File: src/rtl/spi_dac_pkg.sv
// Shared types and constants for the quad-DAC SPI master.
package spi_dac_pkg;
    typedef enum logic [2:0] {S_INIT, S_IDLE, S_LOAD, S_SHIFT, S_GAP} state_e;

    localparam int          FRAME_W    = 32;
    localparam logic [3:0]  CMD_WR_UPD = 4'h3;
    localparam logic [3:0]  CMD_WR     = 4'h0;
    localparam logic [31:0] DEF_SETUP  = 32'h08000001;
endpackage

File: src/rtl/spi_dac_fifo.sv
// Synchronous first-word-fall-through request FIFO; dout shows the head whenever !empty.
module spi_dac_fifo #(
    parameter int W     = 14,
    parameter int DEPTH = 8
) (
    input  logic         clk,
    input  logic         rst,
    input  logic         push,
    input  logic [W-1:0] din,
    input  logic         pop,
    output logic [W-1:0] dout,
    output logic         full,
    output logic         empty
);
    localparam int AW = $clog2(DEPTH);

    logic [W-1:0]  mem_q [DEPTH];
    logic [AW-1:0] wr_q, rd_q;
    logic [AW:0]   cnt_q;
    logic          do_push, do_pop;

    assign full    = (cnt_q == (AW+1)'(DEPTH));
    assign empty   = (cnt_q == '0);
    assign do_push = push && !full;
    assign do_pop  = pop && !empty;
    assign dout    = mem_q[rd_q];

    always_ff @(posedge clk) begin
        if (rst) begin
            wr_q  <= '0;
            rd_q  <= '0;
            cnt_q <= '0;
        end else begin
            if (do_push) wr_q <= wr_q + 1'b1;
            if (do_pop)  rd_q <= rd_q + 1'b1;
            cnt_q <= cnt_q + (AW+1)'(do_push) - (AW+1)'(do_pop);
        end
    end

    always_ff @(posedge clk) begin
        if (do_push) mem_q[wr_q] <= din;
    end
endmodule

File: src/rtl/spi_dac_mc.sv
// Multi-channel SPI master for a 12-bit quad DAC: SETUP word after reset, then queued frames.
// Optional feature macro SPI_DAC_MC_LDAC_EN: write-only frames plus a shared ldac_n update pulse.
module spi_dac_mc
    import spi_dac_pkg::*;
#(
    parameter int          DW      = 12,
    parameter int          NCH     = 4,
    parameter int          CH_W    = (NCH > 1) ? $clog2(NCH) : 1,
    parameter int          DEPTH   = 8,
    parameter int          CLK_DIV = 50,
    parameter int          CS_GAP  = 4,
    parameter logic [31:0] SETUP   = DEF_SETUP
) (
    input  logic            clk100mhz,
    input  logic            rst,
    input  logic            in_valid,
    output logic            in_ready,
    input  logic [CH_W-1:0] in_chan,
    input  logic [DW-1:0]   in_data,
    output logic            cs,
    output logic            sclk,
    output logic            mosi,
    output logic            done,
`ifdef SPI_DAC_MC_LDAC_EN
    output logic            ldac_n,
`endif
    output logic            busy
);
    localparam int PW = $clog2(2 * CLK_DIV);
    localparam int GW = (CS_GAP > 1) ? $clog2(CS_GAP) : 1;
`ifdef SPI_DAC_MC_LDAC_EN
    localparam logic [3:0] CMD = CMD_WR;
`else
    localparam logic [3:0] CMD = CMD_WR_UPD;
`endif

    state_e              state_q, state_d;
    logic [FRAME_W-1:0]  shreg_q, shreg_d;
    logic [PW-1:0]       phase_q, phase_d;
    logic [5:0]          bit_q, bit_d;
    logic [GW-1:0]       gap_q, gap_d;
    logic [CH_W+DW-1:0]  req_q, req_d;
    logic                cs_q, cs_d, sclk_q, sclk_d, mosi_q, mosi_d;
    logic                done_q, done_d, busy_q, busy_d, init_q, init_d;
    logic                fifo_push, fifo_pop, fifo_full, fifo_empty;
    logic [CH_W+DW-1:0]  fifo_dout;
    logic [CH_W-1:0]     req_chan;
    logic [19:0]         data20;
    logic [FRAME_W-1:0]  frame;

    assign in_ready  = init_q && !fifo_full;
    assign fifo_push = in_valid && in_ready;

    spi_dac_fifo #(.W(CH_W + DW), .DEPTH(DEPTH)) u_fifo (
        .clk   (clk100mhz),
        .rst   (rst),
        .push  (fifo_push),
        .din   ({in_chan, in_data}),
        .pop   (fifo_pop),
        .dout  (fifo_dout),
        .full  (fifo_full),
        .empty (fifo_empty)
    );

    assign req_chan = req_q[CH_W+DW-1:DW];
    assign data20   = 20'(req_q[DW-1:0]) << (20 - DW);
    assign frame    = {4'h0, CMD, 4'(req_chan), data20};

    always_ff @(posedge clk100mhz) begin
        if (rst) begin
            state_q <= S_INIT;
            shreg_q <= '0;
            phase_q <= '0;
            bit_q   <= '0;
            gap_q   <= '0;
            req_q   <= '0;
            cs_q    <= 1'b1;
            sclk_q  <= 1'b0;
            mosi_q  <= 1'b0;
            done_q  <= 1'b0;
            busy_q  <= 1'b0;
            init_q  <= 1'b0;
        end else begin
            state_q <= state_d;
            shreg_q <= shreg_d;
            phase_q <= phase_d;
            bit_q   <= bit_d;
            gap_q   <= gap_d;
            req_q   <= req_d;
            cs_q    <= cs_d;
            sclk_q  <= sclk_d;
            mosi_q  <= mosi_d;
            done_q  <= done_d;
            busy_q  <= busy_d;
            init_q  <= init_d;
        end
    end

    always_comb begin
        state_d  = state_q;
        shreg_d  = shreg_q;
        phase_d  = phase_q;
        bit_d    = bit_q;
        gap_d    = gap_q;
        req_d    = req_q;
        cs_d     = cs_q;
        sclk_d   = sclk_q;
        mosi_d   = mosi_q;
        init_d   = init_q;
        done_d   = 1'b0;
        fifo_pop = 1'b0;
        case (state_q)
            S_INIT: begin
                shreg_d = SETUP;
                cs_d    = 1'b0;
                mosi_d  = SETUP[31];
                phase_d = '0;
                bit_d   = '0;
                state_d = S_SHIFT;
            end
            S_IDLE: begin
                if (!fifo_empty) begin
                    fifo_pop = 1'b1;
                    req_d    = fifo_dout;
                    state_d  = S_LOAD;
                end
            end
            S_LOAD: begin
                // Out-of-range channels are consumed without touching the bus.
                if (int'(req_chan) < NCH) begin
                    shreg_d = frame;
                    cs_d    = 1'b0;
                    mosi_d  = frame[31];
                    phase_d = '0;
                    bit_d   = '0;
                    state_d = S_SHIFT;
                end else begin
                    state_d = S_IDLE;
                end
            end
            S_SHIFT: begin
                // One extra sclk-low cycle after the 32nd fall gives cs hold time.
                if (bit_q == 6'd32) begin
                    cs_d    = 1'b1;
                    mosi_d  = 1'b0;
                    gap_d   = '0;
                    done_d  = init_q;
                    state_d = S_GAP;
                end else if (phase_q == PW'(2 * CLK_DIV - 1)) begin
                    phase_d = '0;
                    sclk_d  = 1'b0;
                    shreg_d = shreg_q << 1;
                    mosi_d  = shreg_d[31];
                    bit_d   = bit_q + 6'd1;
                end else begin
                    phase_d = phase_q + 1'b1;
                    if (phase_q == PW'(CLK_DIV - 1)) sclk_d = 1'b1;
                end
            end
            S_GAP: begin
                if (gap_q == GW'(CS_GAP - 1)) begin
                    init_d  = 1'b1;
                    state_d = S_IDLE;
                end else begin
                    gap_d = gap_q + 1'b1;
                end
            end
            default: state_d = S_INIT;
        endcase
        busy_d = (state_d != S_IDLE) || !fifo_empty || fifo_push;
    end

`ifdef SPI_DAC_MC_LDAC_EN
    logic [1:0] ldac_cnt_q;

    always_ff @(posedge clk100mhz) begin
        if (rst)                      ldac_cnt_q <= '0;
        else if (done_d && fifo_empty) ldac_cnt_q <= 2'd2;
        else if (ldac_cnt_q != '0)    ldac_cnt_q <= ldac_cnt_q - 2'd1;
    end

    assign ldac_n = (ldac_cnt_q == '0);
`endif

    assign cs   = cs_q;
    assign sclk = sclk_q;
    assign mosi = mosi_q;
    assign done = done_q;
    assign busy = busy_q;
endmodule

File: config.mk
export PLATFORM = asap7
export DESIGN_NAME = spi_dac_mc
export DESIGN_NICKNAME = d
export VERILOG_FILES = /design/src/rtl/spi_dac_pkg.sv /design/src/rtl/spi_dac_fifo.sv /design/src/rtl/spi_dac_mc.sv
export SDC_FILE = /design/constraint.sdc
export NUM_CORES = 1
export LEC_CHECK = 0
export ABC_CLOCK_PERIOD_IN_PS = 831
export BUFFER_PORTS_ARGS = -buffer_cell BUFx2_ASAP7_75t_R
export CORE_MARGIN = 2
export CORE_UTILIZATION = 30
export CORNER = WC
export DETAILED_ROUTE_END_ITERATION = 8
export PLACE_DENSITY_LB_ADDON = 0.25
export SKIP_LAST_GASP = 1
export SYNTH_ARGS = -nofsm -noshare
export SYNTH_HDL_FRONTEND = slang
export SYNTH_SLANG_ARGS = --single-unit
File: constraint.sdc
# times in ps, capacitances in fF
create_clock -name clk100mhz -period 831 [get_ports clk100mhz]
set_input_delay 124.65 -clock clk100mhz [delete_from_list [all_inputs] [get_ports clk100mhz]]
set_output_delay 124.65 -clock clk100mhz [all_outputs]
set_load 1 [all_outputs]
Word-level counts from Yosys, hierarchy flattened
Memory sizes are Yosys's and may differ from the RTL's. A register that Yosys moved wholly into a read port is not among the register bits.
Cells that the tools add are included.
- $add $sub $neg: 7
- muxes and demuxes: 27
- equal/unequal tests: 15
- bitwise operators: 3
- reduce and logical (&&, ||, !) cells: 25
- operators with widths (operator ; count):
    $pmux 31 s3 ; 1
    $mux 31 ; 2
    $mux 7 ; 2
    $pmux 7 s2 ; 1
    $mux 6 ; 2
    $pmux 3 s4 ; 1
    $pmux 6 s2 ; 1
    $reduce_and 3->1 ; 4
    $reduce_and 2->1 ; 5
    $mux 1 ; 9
    $mux 3 ; 3
    $ne 2x2->1 const B ; 4
    $add 7x1->7 const B ; 1
    $eq 7x6->1 const B ; 1
    $eq 7x7->1 const B ; 1
    $add 3x1->3 const B ; 2
    $add 6x1->6 const B ; 1
    $eq 3x2->1 const B ; 2
    $eq 6x6->1 const B ; 1
    $reduce_bool 2->1 ; 3
    $add 4x1->4 ; 1
    $eq 4x4->1 const B ; 1
    $logic_and 1x1->1 ; 4
    $logic_not 4->1 ; 1
    17 further kinds ; 23
- output and inout port bits: 6
- memories kept: 1
- word-level logic and storage cells: 92
- register bits: 65
- input port bits: 17
- RAM bits: 112
- memories (memory ; depth ; bits a word ; rd ports ; clocked after memory_dff ; write ports ; RTL line ; text):
    u_fifo.mem_q ; 8 ; 14 ; 1 ; 1 ; 1 ; spi_dac_fifo.sv:17 ; logic [W-1:0] mem_q [DEPTH];

Logic depth before layout (Yosys ltp)
Gate-level depths: netlist of run 1.
- word-level depth: 7
- depth in mapped cells: 9
- mapped depth without buffers: 8

Modules after synthesis
A second synthesis of run 1 with hierarchy kept.
- cells, all modules: 1137
- area, all modules: 139.049 um^2
- modules (own cells, without submodules) (module ; seq. area each (um^2) ; times used ; area an instance (um^2) ; cells each):
    spi_dac_fifo ; 36.450 ; 1 ; 88.180 ; 728
    spi_dac_mc ; 20.120 ; 1 ; 50.870 ; 409

Worst setup path after synthesis of run 1
Ideal clock, no wire load.
- kind: reg-to-reg
- from: reg state_q[0]
- to: reg u_fifo.cnt_q[2]
- data arrival time: 451.3 ps
- data required time: 802.9 ps
- cell stages (with the launch flop): 10
- path buffers: 2
- slack: 351.6 ps
- period minus slack after synthesis: 479.4 ps
- path through: DFFHQNx1 > BUFx3 > BUFx2 > OA21x2 > AO21x1 > NAND2x1 > FAx1 > XNOR2x2 > XNOR2x2 > AND2x2
- word-level cells in the longest chain between the ends: 4
- RTL lines (item ; RTL line ; text):
    start, declared ; spi_dac_mc.sv:37 ; state_e state_q, state_d;
    start signal, assigned ; spi_dac_mc.sv:84 ; state_q <= state_d;
    $eq 3x1->1 ; spi_dac_mc.sv:112 ; case (state_q)
    $mux 1 ; spi_dac_mc.sv:112 ;
    $logic_and 1x1->1 ; spi_dac_fifo.sv:25 ; assign do_pop = pop && !empty;
    $sub 4x1->4 ; spi_dac_fifo.sv:36 ; cnt_q <= cnt_q + (AW+1)'(do_push) - (AW+1)'(do_pop);
    end signal, assigned ; spi_dac_fifo.sv:36 ;
    end, declared ; spi_dac_fifo.sv:19 ; logic [AW:0] cnt_q;
Every way passes these cells.
A chain may end at the register's enable or synchronous reset.

Worst setup path in the final report of run 1
- from: reg u_fifo.cnt_q[0]
- to: reg u_fifo.wr_q[2]
- word-level cells in the longest chain between the ends: 5
- RTL lines (item ; RTL line ; text):
    $eq 4x4->1 * ; spi_dac_fifo.sv:22 ; assign full = (cnt_q == (AW+1)'(DEPTH));
    $logic_not 1->1 * ; spi_dac_fifo.sv:24, spi_dac_mc.sv:51 ;
    $logic_and 1x1->1 ; spi_dac_mc.sv:51 ; assign in_ready = init_q && !fifo_full;
    $logic_and 1x1->1 ; spi_dac_mc.sv:52 ; assign fifo_push = in_valid && in_ready;
    $logic_and 1x1->1 * ; spi_dac_fifo.sv:24 ; assign do_push = push && !full;
    end signal, assigned ; spi_dac_fifo.sv:34 ; if (do_push) wr_q <= wr_q + 1'b1;
    end, declared ; spi_dac_fifo.sv:18 ; logic [AW-1:0] wr_q, rd_q;
Mark *: on every way between the ends. The rest lies on a longest branch, timed or not.

==> flow_summary.yaml, run 1 <==
status:
  status: "finished clean"
yosys:
  synth_comb_area_leader: "simple AND/OR/NAND/NOR gates"
  yosysSeqAreaShare: 0.4229
  synth_area_leaders: "DFFHQNx1, NAND2x1, OA211x2"
  yosysTopAreaCell: "DFFHQNx1"
  synth-compound-area-share: 0.2344
  synth-simple-area-share: 0.2383
  synthFlopType: "DFFHQNx1"
  synth_most_common_cell: "DFFHQNx1"
  synth_top_area_frac: 0.4229
  synth_fp_nets: 1052
  synth-adder-area-share: 0.001550
  yosysWarnings: 1
  synth.avg_cell_area_um2: 0.1274
  synth_common_cells: "DFFHQNx1, NAND2x1, INVx1"
  synth.distinct_cells: 33
  synthXorXnorAreaFrac: 0.01096
  synthArstFlopShare: 0
  synthCells: 1034
  syn-cell-area_um2: 131.7
  synth_seq_cells: 191
sta:
  hold_viol_final: 0
  finClkSkew_ps: 8.409
  worst_pin_slew_ps: 251.0
  finalCriticalPeriod_ps: 565.4
  slew_headroom: 0.2156
  finalMaxSlewViolations: 0
  finalSetupViolations: 0
  fin_crit_sh: 0.6803
  rsz0062_at_grt: "false"
  fmax_mhz: 1769
  setup_tns_ps: 0
global_route:
  grt_pass1_vias: 7441
  grt_start_max_net_pins: 46
  grt_usage: 0.04966
  grt_pass1_wl_um: 3958
  grt.overflow.total: 0
critical_path:
  r2r_cells: 5
  crit_path_max_fanout: 17
  cp.arrival_ps: 671
  cp-end-kind: "register"
  start_kind: "register"
  worstPathRequired_ps: 937
  r2r-end: "u_fifo.wr_q[2]$_SDFFE_PP0P_"
  crit_path_start: "u_fifo.cnt_q[0]$_SDFF_PP0_"
  critPathKind: "register to register"
  rrSetupSlack_ps: 266
  worstReg2RegStart: "u_fifo.cnt_q[0]$_SDFF_PP0_"
drt:
  via_count: 8143
  drtAntennaViolNets: 0
  drt_iter0_drc: 174
  drc: 0
  avgViaCountPerCell: 7.020
  routedWlPerCell_um: 2.179
  firstDrtPassIters: 3
  drt_wl_total_um: 2528
power_and_ir_drop:
  vdd_drop_max_uv: 1358
  p_leak_nw: 1665
  power.total_mw: 0.5337
  powerDensity_nw_per_um2: 3831
min_path:
  hold_end: "u_fifo.mem_q[0][13]$_DFFE_PP_"
  hold_path_depth: 2
  min_from: "in_chan[1]"
  hp-class: "primary input to register"
placement:
  port_buffers: 22
  dpl.hpwl_um: 1570
  finalWeightedCongestion: 0.5202
die:
  start_util: 0.3031
  io_pins: 23
  num_rows: 77
  core_area_um2: 434.5
  die_y_um: 24.95
  dieWidth_um: 24.95
  dieArea_um2: 622.6
clocking:
  clkSinkCount: 191
  hold_buffers: 0
  clock_latency_ps: 130
  clock_path_buffers: 2
  cts_setup_buffers: 0
  htreeDepth: 4
  cts-root-buf: "BUFx4"
  cts_buffers: 17
  cts.clk_slew.worst_paths_ps: 29
  cts_resized: 0
  cts_tree: "built"
final_layout:
  fillers: 2005
  syn_to_final_growth_pct: 5.779
  diodes: 0
  nets: 1012
  drive_gt1_frac: 0.2763
  post-route-util: 0.3206
job:
  max_cap_violations: 0
## routing by layer
layer / vias up / GRT usage / routed length [um]
M5: 0 / 0.01018 / 36
M1: 3374 / - / -
M2: 4555 / 0.1239 / 1222
M3: 188 / 0.09301 / 1157
M4: 26 / 0.01548 / 112
M7: - / 0 / 0
M6: 0 / 0 / 0
## state kept, by name (all words and copies together) (netlist names), 2 cells and up
| name | cells |
|---|---|
| shreg_q | 31 |
| gap_q | 2 |
| u_fifo.mem_q | 112 |
| u_fifo.cnt_q | 4 |
| u_fifo.rd_q | 3 |
| bit_q | 6 |
| u_fifo.wr_q | 3 |
| state_q | 3 |
| phase_q | 7 |
| req_q | 14 |
## kinds of logic after synthesis
logic type,after synthesis
simple gates,352
compound gates,283
buf+inv,198
flops,191
xor+xnor,9
fa+ha+maj,1
## critical path, stage by stage (launching register included)
cell and delay [ps]:
DFFHQNx1 105, AND3x1 71, AOI211x1 89, AND2x2 95, NAND2x1 111, AND3x1 62
## area by class of cell
type,count,area [um2],share of cell area
Timing Repair Buffer,41,3.222,0.02313
Clock buffer,25,5.847,0.04197
Clock inverter,6,1.808,0.01298
Multi-Input combinational cell,645,63.89,0.4587
Tap cell,154,4.491,0.03224
Inverter,98,4.301,0.03088
Sequential cell,191,55.74,0.4001
## cell usage in the layout, fill, tap and decap left out, drive strengths merged
cell	Yosys	final
AOI21	21	21
AO32	15	15
FA	1	1
NOR2	65	65
OR2	21	21
XNOR2	9	9
AND4	4	4
NAND2	143	143
OA211	84	84
AO211	2	2
AO221	1	1
BUF	100	66
OR4	10	10
OAI21	11	11
AO21	73	73
AND2	21	21
AND3	24	24
INV	98	99
AND5	2	2
OA21	65	65
AOI211	8	8
NOR3	2	2
OR5	4	4
DFFHQN	191	191
CKINVDC	0	5
OR3	56	56
OAI22	1	1
AOI221	2	2
## power breakdown
| part | internal (mW) | total [mW] | switching [mW] | leakage, nW |
|---|---|---|---|---|
| clock | 0.123 | 0.208 | 0.0853 | 137 |
| combinational | 0.0394 | 0.0781 | 0.0377 | 961 |
| sequential | 0.233 | 0.248 | 0.0137 | 567 |
## worst max-delay path by stage
| stage | endpoint | slack (ps) | depth (start not counted) |
|---|---|---|---|
| 2_1_floorplan | u_fifo.cnt_q[2]$_SDFF_PP0_ | 352 | 9 |
| 3_3_place_gp | u_fifo.mem_q[2][6]$_DFFE_PP_ | 271 | 7 |
| 3_5_place_dp | u_fifo.mem_q[2][9]$_DFFE_PP_ | 267 | 7 |
| 4_1_cts | phase_q[1]$_SDFFE_PP0P_ | 263 | 5 |
| 5_1_grt | phase_q[1]$_SDFFE_PP0P_ | 237 | 5 |
| 6_report | u_fifo.wr_q[2]$_SDFFE_PP0P_ | 266 | 5 |
## metrics by stage
step / instances / setup slack (ps) / hold WS, ps / area (um2)
6_report: 1160 / 265.6 / 41.59 / 139.3
5_1_grt: 1160 / 236.6 / 32.86 / 139.3
4_1_cts: 1160 / 262.9 / 35.81 / 139.3
3_5_place_dp: 1129 / 266.7 / 81.34 / 131.6
3_3_place_gp: 1129 / 271.1 / 81.75 / 131.6
2_1_floorplan: 1034 / 351.6 / 77.63 / 131.7
(Power assumes the default switching activity.)
==> run 2: changes to the inputs <==
--- a/config.mk
+++ b/config.mk
@@ -5,7 +5,7 @@
 export SDC_FILE = /design/constraint.sdc
 export NUM_CORES = 1
 export LEC_CHECK = 0
-export ABC_CLOCK_PERIOD_IN_PS = 831
+export ABC_CLOCK_PERIOD_IN_PS = 590
 export BUFFER_PORTS_ARGS = -buffer_cell BUFx2_ASAP7_75t_R
 export CORE_MARGIN = 2
 export CORE_UTILIZATION = 30
==> constraint.sdc (replaced) <==
# times in ps, capacitances in fF
create_clock -name clk100mhz -period 590 [get_ports clk100mhz]
set_input_delay 88.5 -clock clk100mhz [delete_from_list [all_inputs] [get_ports clk100mhz]]
set_output_delay 88.5 -clock clk100mhz [all_outputs]
set_load 1 [all_outputs]
==> run 2 against run 1 <==
Against the previous run:
- sequential cell count unchanged
- clock power increased by 21%
- power increased by 33%
- core utilization increased by 0.054 points
- die area unchanged
- global-route usage about the same
- combinational power increased by 47%
- register-to-register slack got worse by 180 ps
- non-clock buffer count increased by 11
- critical path depth increased by 1
- cell area increased by 0.17%
==> flow_summary.yaml, run 2 (synthesized netlist as in run 1, its figures left out) <==
die:
  die_y_um: 24.95
  start_util: 0.3031
  core_area_um2: 434.5
  dieWidth_um: 24.95
  dieArea_um2: 622.6
  io_pins: 23
  num_rows: 77
sta:
  slew_headroom: 0.3436
  setup_tns_ps: 0
  finalSetupViolations: 0
  hold_viol_final: 0
  rsz0062_at_grt: "false"
  finClkSkew_ps: 10.67
  fin_crit_sh: 0.8569
  finalMaxSlewViolations: 0
  finalCriticalPeriod_ps: 505.6
  fmax_mhz: 1978
  final.setup.worst_slack_ps: 84.45
  worst_pin_slew_ps: 210.0
job:
  max_cap_violations: 0
critical_path:
  critPathKind: "register to register"
  worstReg2RegStart: "state_q[2]$_SDFF_PP0_"
  critical_path.max_stage_delay_ps: 128
  start_kind: "register"
  cp-end-kind: "register"
  crit_chain: "NAND2x2 -> AND5x1 -> AO211x2 -> BUFx6f -> AO21x1 -> OA211x2"
  cp.arrival_ps: 612
  crit_family: "simple AND/OR/NAND/NOR gates"
  path_buf_inv: 1
  worstPathRequired_ps: 697
  crit_path_max_fanout: 27
  crit_path_start: "state_q[2]$_SDFF_PP0_"
  cp_slowest_cell: "DFFHQNx1"
final_layout:
  nets: 1023
  fillers: 2001
  diodes: 0
  design_area_um2: 139.5
  top_register: "u_fifo.mem_q"
  mostFrequentLayoutCell: "DFFHQNx1"
  reg_top3: "u_fifo.mem_q (112), shreg_q (31), req_q (14)"
  drive_gt1_frac: 0.2849
  finalNonFillerCells: 1172
  final_cell_mix: "DFFHQNx1, NAND2x1, INVx1"
  syn_to_final_growth_pct: 5.957
  largest_reg_flops: 112
clocking:
  cts.clk_slew.worst_paths_ps: 29
  clkSinkCount: 191
  htreeDepth: 4
  clock_path_buffers: 2
  cts-root-buf: "BUFx4"
  cts_resized: 0
  cts_buffers: 17
  clock_latency_ps: 133
  cts_tree: "built"
status:
  status: "finished clean"
power_and_ir_drop:
  p_leak_nw: 1662
  vdd_drop_max_uv: 1970
  power.total_mw: 0.7117
  powerDensity_nw_per_um2: 5101
min_path:
  hp-class: "primary input to register"
  min_from: "rst"
global_route:
  grt_usage: 0.04948
  grt_pass1_vias: 7474
  grt_pass1_wl_um: 3940
  grt.overflow.total: 0
  grt_start_max_net_pins: 79
placement:
  placed_area_um2: 132.4
  finalWeightedCongestion: 0.5262
  place_inst: 1137
  port_buffers: 22
  dpl.hpwl_um: 1619
  place_ws_ps: 85.61
drt:
  drc: 0
  drt_iter0_drc: 205
  wl_m2_um: 1170
  drtAntennaViolNets: 0
  avgViaCountPerCell: 7.065
  via_count: 8280
  drt_wl_total_um: 2509
  routedWlPerCell_um: 2.141
  wl_m3_um: 1173
  top_layer: "M5"
  firstDrtPassIters: 3
  wl_m4_um: 142
## run 2: cell types whose count changed in the layout (fill, tap and decap cells not counted), sizes merged
cell / change
INV: +5
BUF: +5
CKINVDC: +2
## run 2: worst paths after layout
kind | slack (ps) | end | depth (start not counted)
setup / recovery | 84 | shreg_q[24]$_SDFFE_PP0P_ | 6
hold / removal | 9 | state_q[1]$_SDFF_PP0_ | 2
setup reg to reg | 84 | shreg_q[24]$_SDFFE_PP0P_ | 6
hold reg to reg | 83 | gap_q[1]$_SDFFE_PP0P_ | 1
## run 2: metal layers
metal  vias up  global-route usage
M1        3397                   -
M2        4613              0.1253
M3         250             0.09239
M4          20             0.01623
M5           0            0.007616
M6           0                   0
M7           -                   0
## run 2: report_power, final
| group | switching (mW) | leakage, nW | total [mW] | internal (mW) |
|---|---|---|---|---|
| Clock | 0.129 | 110 | 0.252 | 0.123 |
| Sequential | 0.0155 | 567 | 0.345 | 0.328 |
| Combinational | 0.0576 | 986 | 0.115 | 0.0563 |
| Total | 0.202 | 1660 | 0.712 | 0.508 |
## run 2: worst register-to-register path: stages (launching register included)
cell	delay (ps)
DFFHQNx1	128
NAND2x2	66
AND5x1	86
AO211x2	66
BUFx6f	56
AO21x1	42
OA211x2	38
## run 2: what timing repair did
action                                 CTS  global route
hold buffers                             0             3
setup buffers                            0             0
endpoints found under the hold margin    0            11
## run 2: area by class of cell
class	instances	area [um2]	area share
clock buffer	19	3.922	0.02811
clock inverter	13	2.960	0.02121
inverter	98	4.301	0.03083
multi-input combinational	645	63.89	0.4579
sequential	191	55.74	0.3995
tap	154	4.491	0.03218
timing repair buffer	52	4.228	0.03030
## run 2: metrics by stage
step,utilization,hold slack [ps]
finish,0.3212,9.477
global placement,0.3048,82.35
global route,0.3212,1.039
CTS,0.3206,0.8269
detailed placement,0.3048,81.78
floorplan,-,77.63
